$ cat src/rtl/mem_bank.sv
// Word-addressed memory bank with byte-enable writes and 1-cycle reads.
// Contents are zeroed by a DEPTH-cycle sweep after reset or soft clear.
module mem_bank #(
  parameter int DATA_W = 64,
  parameter int ADDR_W = 5
) (
  input  logic                clk,
  input  logic                reset,
  input  logic                clear,
  input  logic                req_valid,
  output logic                req_ready,
  input  logic                mode,
  input  logic [ADDR_W-1:0]   addr,
  input  logic [DATA_W-1:0]   data_in,
  input  logic [DATA_W/8-1:0] byte_en,
  output logic [DATA_W-1:0]   data_out,
  output logic                rd_valid,
  output logic                init_done
);

  localparam int DEPTH = 2**ADDR_W;
  localparam int NB = DATA_W/8;

  typedef enum logic {
    INIT = 1'b0,
    RUN  = 1'b1
  } state_t;

  state_t            state;
  state_t            state_nx;
  logic [ADDR_W-1:0] cnt;
  logic [DATA_W-1:0] mem [DEPTH];
  logic              accept;
  logic              wr_en;
  logic              rd_en;

  // cnt idles at 0 in RUN, so a clear restarts the sweep from address 0
  always_ff @(posedge clk or negedge reset) begin
    if (!reset) begin
      state <= INIT;
      cnt   <= '0;
    end else begin
      state <= state_nx;
      if (state == RUN) cnt <= '0;
      else              cnt <= cnt + ADDR_W'(1);
    end
  end

  always_comb begin
    state_nx = state;
    unique case (state)
      INIT: if (&cnt) state_nx = RUN;
      RUN:  if (clear) state_nx = INIT;
    endcase
  end

  always_comb begin
    req_ready = (state == RUN) && !clear;
    init_done = (state == RUN);
    accept    = req_valid && req_ready;
    wr_en     = accept && !mode;
    rd_en     = accept && mode;
  end

  always_ff @(posedge clk) begin
    if (state == INIT) begin
      mem[cnt] <= '0;
    end else if (wr_en) begin
      for (int b = 0; b < NB; b++) begin
        if (byte_en[b]) mem[addr][8*b +: 8] <= data_in[8*b +: 8];
      end
    end
  end

  always_ff @(posedge clk or negedge reset) begin
    if (!reset) begin
      data_out <= '0;
      rd_valid <= 1'b0;
    end else begin
      rd_valid <= rd_en;
      if (rd_en) data_out <= mem[addr];
    end
  end

endmodule

$ cat config.mk
export PLATFORM = ihp-sg13g2
export DESIGN_NAME = mem_bank
export DESIGN_NICKNAME = d
export VERILOG_FILES = /design/src/rtl/mem_bank.sv
export SDC_FILE = /design/constraint.sdc
export NUM_CORES = 2
export LEC_CHECK = 0
export BUFFER_PORTS_ARGS = -buffer_cell sg13g2_buf_2
export CAP_MARGIN = 30
export CELL_PAD_IN_SITES_DETAIL_PLACEMENT = 2
export CELL_PAD_IN_SITES_GLOBAL_PLACEMENT = 2
export CORE_ASPECT_RATIO = 0.8
export CORE_MARGIN = 20
export CORE_UTILIZATION = 42
export CTS_BUF_LIST = sg13g2_buf_16
export DETAILED_ROUTE_END_ITERATION = 6
export PLACE_DENSITY_LB_ADDON = 0.1
export SYNTH_ARGS = -nofsm -noshare
export SYNTH_HDL_FRONTEND = slang
export SYNTH_SLANG_ARGS = --single-unit
$ cat constraint.sdc
create_clock -name clk -period 5.25 [get_ports clk]
set_input_delay 1.05 -clock clk [delete_from_list [all_inputs] [get_ports clk]]
set_output_delay 1.05 -clock clk [all_outputs]
set_load 0.03 [all_outputs]
# --- Word-level counts from Yosys, hierarchy flattened ---
# Memories as Yosys holds them, arrays and structs flattened. A register that Yosys moved wholly into a read port is not among the register bits.
# Cells that the tools add are included.
# W data, S select, Z words.
totals:
  ff_bits: 7
  ramBits: 2048
  input_bits: 82
  out_inout_bits: 67
  word_cells: 55
  n_memories: 1
memory_table:
  columns: ["memory", "words", "width", "rd", "rd_ports_with_merged_regs", "wr", "line_no", "rtl"]
  rows:
  - ["mem", 32, 64, 1, 1, 1, "32", "logic [DATA_W-1:0] mem [DEPTH];"]
op_classes:
  add_sub_neg: 1
  muxes: 40
  n_bitwise: 1
  reduce_logical: 9
ops:
  columns: ["cell", "count"]
  rows:
  - ["$mux W64", 1]
  - ["$reduce_or A64 Y1", 1]
  - ["$mux W1", 35]
  - ["$mux W5", 2]
  - ["$mux W8", 1]
  - ["$add A5 B1 Y5 const B", 1]
  - ["$reduce_and A5 Y1", 1]
  - ["$logic_and A1 B1 Y1", 4]
  - ["$logic_not A1 Y1", 3]
  - ["$pmux W1 S2", 1]
  - ["$not A1 Y1", 1]

# --- Logic depth before layout (Yosys ltp) ---
depth:
  ltp_word: 9
  ltp_mapped: 14
  ltp_nobuf: 8

# --- Worst setup path before layout ---
# Ideal clock, no wire load.
synth_timing:
  path_kind: "input -> register"
  startpoint: "input clear"
  endpoint: "memory mem[9][0]"
  setup_time_ns: 0.118
  arrival_ns: 2.262
  t_required_ns: 5.132
  setup_slack_ns: 2.870
  cell_stages: 13
  path_buffers: 7
  path_cell_list: "nand2b_2 -> buf_4 -> or2_1 -> buf_4 -> buf_16 -> or4_1 -> buf_4 -> a22oi_1 -> buf_8 -> buf_16 -> nand2_2 -> buf_8 -> mux2_1"
synth_via:
  elab_chain_cells: 9
  word_cells_on_any_way: 32
  cone_classes: "mux: 27; reduce/logical: 5"
synth_lines:
  columns: ["item", "line_no", "rtl"]
  rows:
  - ["start, declared", "9", "input logic clear,"]
  - ["$logic_not A1 Y1 *", "58", "req_ready = (state == RUN) && !clear;"]
  - ["$logic_and A1 B1 Y1 *", "58", null]
  - ["$logic_and A1 B1 Y1 *", "60", "accept = req_valid && req_ready;"]
  - ["$logic_and A1 B1 Y1 *", "61", "wr_en = accept && !mode;"]
  - ["$mux W1", "68", "end else if (wr_en) begin"]
  - ["$mux W1", "66", "if (state == INIT) begin"]
  - ["$mux W1 (not written as such)", "70", "if (byte_en[b]) mem[addr][8*b +: 8] <= data_in[8*b +: 8];"]
  - ["$reduce_or A64 Y1 (no line)", null, null]
  - ["$mux W64 (no line), or another cell as far along", null, null]
  - ["end, declared", "32", null]
# Every way passes the cells marked *; elsewhere a longest branch is shown, timed or not.

# --- Worst setup path after layout ---
layout_timing:
  startpoint: "input mode"
  endpoint: "memory mem[19][20]"
layout_via:
  elab_chain_cells: 7
  word_cells_on_any_way: 30
  cone_classes: "mux: 27; reduce/logical: 3"
layout_lines:
  columns: ["item", "line_no", "rtl"]
  rows:
  - ["start, declared", "12", "input logic mode,"]
  - ["$logic_not A1 Y1 *", "61", null]
  - ["$logic_and A1 B1 Y1 *", "61", null]
  - ["$mux W1", "68", null]
  - ["$mux W1", "66", null]
  - ["$mux W1 (not written as such)", "70", null]
  - ["$reduce_or A64 Y1 (no line)", null, null]
  - ["$mux W64 (no line), or another cell as far along", null, null]
# Marked as above.

==> metrics.md <==
| Metric | Value |
|---|---|
| Crit path max-delay family | `simple AND/OR/NAND/NOR gates` |
| Via density | `6.25` |
| Clock power share | `37.3%` |
| Final ANT Viol Nets | `0` |
| Crit-path max cell delay | `0.98 ns` |
| Placement Cell Area | `193000 um2` |
| Max_slew headroom | `51.8%` |
| Die height | `634 um` |
| GRT Overall Usage | `10.6%` |
| Inst Count DP | `8676` |
| Lkg Pwr | `15.5 uW` |
| Total die area | `497000 um2` |
| Core Area | `438000 um2` |
| Hold Crit Class | `register to register` |
| Sum Neg Setup Slack | `0 ns` |
| Hold buffer count at CTS | `0` |
| Internal power | `35400 uW` |
| Post-CTS Resized | `0` |
| Switching share of total power | `18.7%` |
| Crit path DAT | `4.11 ns` |
| Share of cells above drive strength 1 | `8.64%` |
| FP Rows | `156` |
| Synth cell types | `35` |
| Initial antenna violation count | `7` |
| I/O Buffers | `148` |
| WL/cell | `46.3 um` |
| YS warnings | `1` |
| Synth-to-Final Area Change | `13.8%` |
| Crit end category | `register` |
| Inserted Clock Buffers | `338` |
| Critical path type | `primary input to register` |
| Max clock buf depth | `4` |
| CP max stage cell | `a22oi_1` |
| Crit path launch type | `primary input` |
| Fmax | `264 MHz` |
| Buf/Inv on CP | `2` |
| WHS | `0.305 ns` |
| Pwr Density | `206 nW/um2` |
| Max Clock Skew | `0.0141 ns` |
| Worst-skew pair later-pin latency | `0.45 ns` |
| First-pass GRT wire length | `597000 um` |
| Worst-Margin Slew | `1.21 ns` |
| Total wire length | `420000 um` |
| Comb pwr share | `10.6%` |
| CP Cell Sequence | `buf_2, nand2b_1, nor2_2, buf_1, nand4_1, a22oi_1, nand2_1, mux2_1` |
| N_taps | `0` |
| Post-DP HPWL | `312000 um` |
| Die width | `783 um` |
| Pin count of the biggest net entering global routing | `9` |
| Final Max Tran Viols | `0` |
| Synthesized area | `185000 um2` |
| Depth of the CTS H-tree | `6` |
| Max IR drop VDD | `0.00587 V` |
| Final Instance Area | `211000 um2` |
| Avg Inst Size Synth | `27.9 um2` |
| Fin crit share | `72.1%` |
| Final RePlAce weighted congestion | `0.459` |
| Max-fanout violation count | `0` |
| PnR Total Power | `43600 uW` |
| Commonest non-fill, non-tap cell in the layout | `mux2_1` |
| DRC violations left | `0` |
| Filler Cells Inserted | `24700` |
| Req. time, crit path | `5.57 ns` |
| Run status | `completed` |
| Nets | `9098` |
| Reg clk slew, reported paths | `0.02 ns` |
| Total of max-cap violations | `0` |
| FF+latch count, synth | `2119` |
| Root Driver | `buf_16` |
| Fin. Hold Viols | `0` |
| First-pass DRT Iterations | `4` |
| Clock period minus final worst setup slack | `3.79 ns` |
| CTS tree | `built` |
| Post-CTS setup buffers | `0` |
| CP Max Fanout | `8` |
| Cells after Synth | `6656` |
| Sink Count | `2119` |
| Sequential area share after synthesis | `56.0%` |
| Initial DRC Count | `2035` |
| Unrepaired setup endpoints after global routing | `no` |
| Initial core utilization | `42.4%` |
| Switching power | `8160 uW` |
| Ports | `149` |
| Commonest cells after routing, fill and taps aside | `mux2_1 (2151), dfrbpq_1 (2119), tiehi (2048)` |
| Final std cells w/o fill | `9072` |
| Count of final setup violators | `0` |
| Sequential Power Share | `52.2%` |
| Vias in the first global route | `65600` |
| GRT overflow | `0` |
| Via Count | `56700` |
## cells in the mapped netlist
cell type	count	area share, %
a221oi_1	29	0.23
nor4_2	2	0.023
o21ai_1	131	0.64
buf_4	332	2.6
nand3b_1	1	0.0068
nor2_1	72	0.28
a21oi_1	96	0.47
nor4_1	18	0.11
nand2_1	169	0.66
nor3_1	14	0.068
or4_1	2	0.016
a21o_1	1	0.0068
inv_2	1	0.0039
nand3_1	13	0.064
a22oi_1	54	0.32
nor2_2	2	0.012
xor2_1	3	0.023
nand2b_2	1	0.0078
inv_1	13	0.038
nand2b_1	49	0.24
nand2_2	191	1.1
buf_16	15	0.37
dfrbpq_1	2119	56
mux2_1	2151	21
nor2b_1	54	0.26
buf_8	243	3.1
or2_1	32	0.16
xnor2_1	1	0.0078
buf_1	36	0.14
mux4_1	515	11
tiehi	1	0.0039
and3_2	1	0.0068
nand4_1	13	0.076
buf_2	198	0.97
and2_1	83	0.41
## kinds of logic (layout without fill, tap and decap cells)
logic type,after synthesis,in the layout,synth area share (%)
xor gates and xnor gates,4,4,0.0313
muxes,2666,2666,31.6
other,1,2050,0.00391
and+or+nand+nor,717,717,3.52
AOI/OAI and AO/OA,311,311,1.66
buffers and inverters,838,1205,7.21
DFF,2119,2119,56.0
## path summary, 6_finish.rpt
check	from	to	slack, ns	cells after the start
worst min register to register	data_out[5]	data_out[5]	0.31	2
worst max-delay path	mode	mem[19][20]	1.46	8
min in group asynchronous	reset	data_out[3]	1.06	1
worst min-delay path	data_out[5]	data_out[5]	0.31	2
worst max register to register	init_done	mem[19][20]	1.96	7
max in group asynchronous	reset	data_out[16]	3.22	4
## worst reg2reg max path, stage delays in order (launching register included)
cell      delay (ns)
dfrbpq_1        0.32
nand2b_2        0.15
nor2_2          0.14
buf_1           0.17
nand4_1         0.27
a22oi_1         0.98
nand2_1         0.86
mux2_1          0.26
## routing by layer
layer	wire, um	global-route usage [%]
Metal2	215000	23.9
Metal3	202000	18.8
Metal4	3320	0.0414
Metal5	0	0
## area by class of cell
cell class	instances	area, um2	area share [%]
antenna	2	10.9	0.00516
clock buffer	393	17800	8.44
clock inverter	1	5.44	0.00258
inverter	14	78.0	0.0370
multi-input combinational	3698	68300	32.4
sequential	2119	104000	49.2
tie	2048	14900	7.04
timing repair buffer	797	6190	2.93
## stage by stage
stage / utilization [%] / worst slack [ns]
floorplan: - / 2.87
global placement: 44.1 / 0.985
detailed placement: 44.1 / 0.922
CTS: 48.2 / 1.54
global route: 48.2 / 1.35
finish: 48.2 / 1.46
## flip-flops by register name, summed over array words and instances (netlist names)
register and flops:
rd_valid 1, mem 2048, data_out 64, cnt 5, init_done 1
## power by group through the flow
stage / Sequential (uW) / Combinational, uW / Clock, uW
after global routing: 22800 / 4940 / 16900
after global placement: 22900 / 4600 / 0
after detailed placement: 22900 / 4630 / 0
after floorplan: 22900 / 4070 / 0
final: 22700 / 4600 / 16200
after CTS: 22700 / 4650 / 16300
Power figures use the tool's default switching activity.
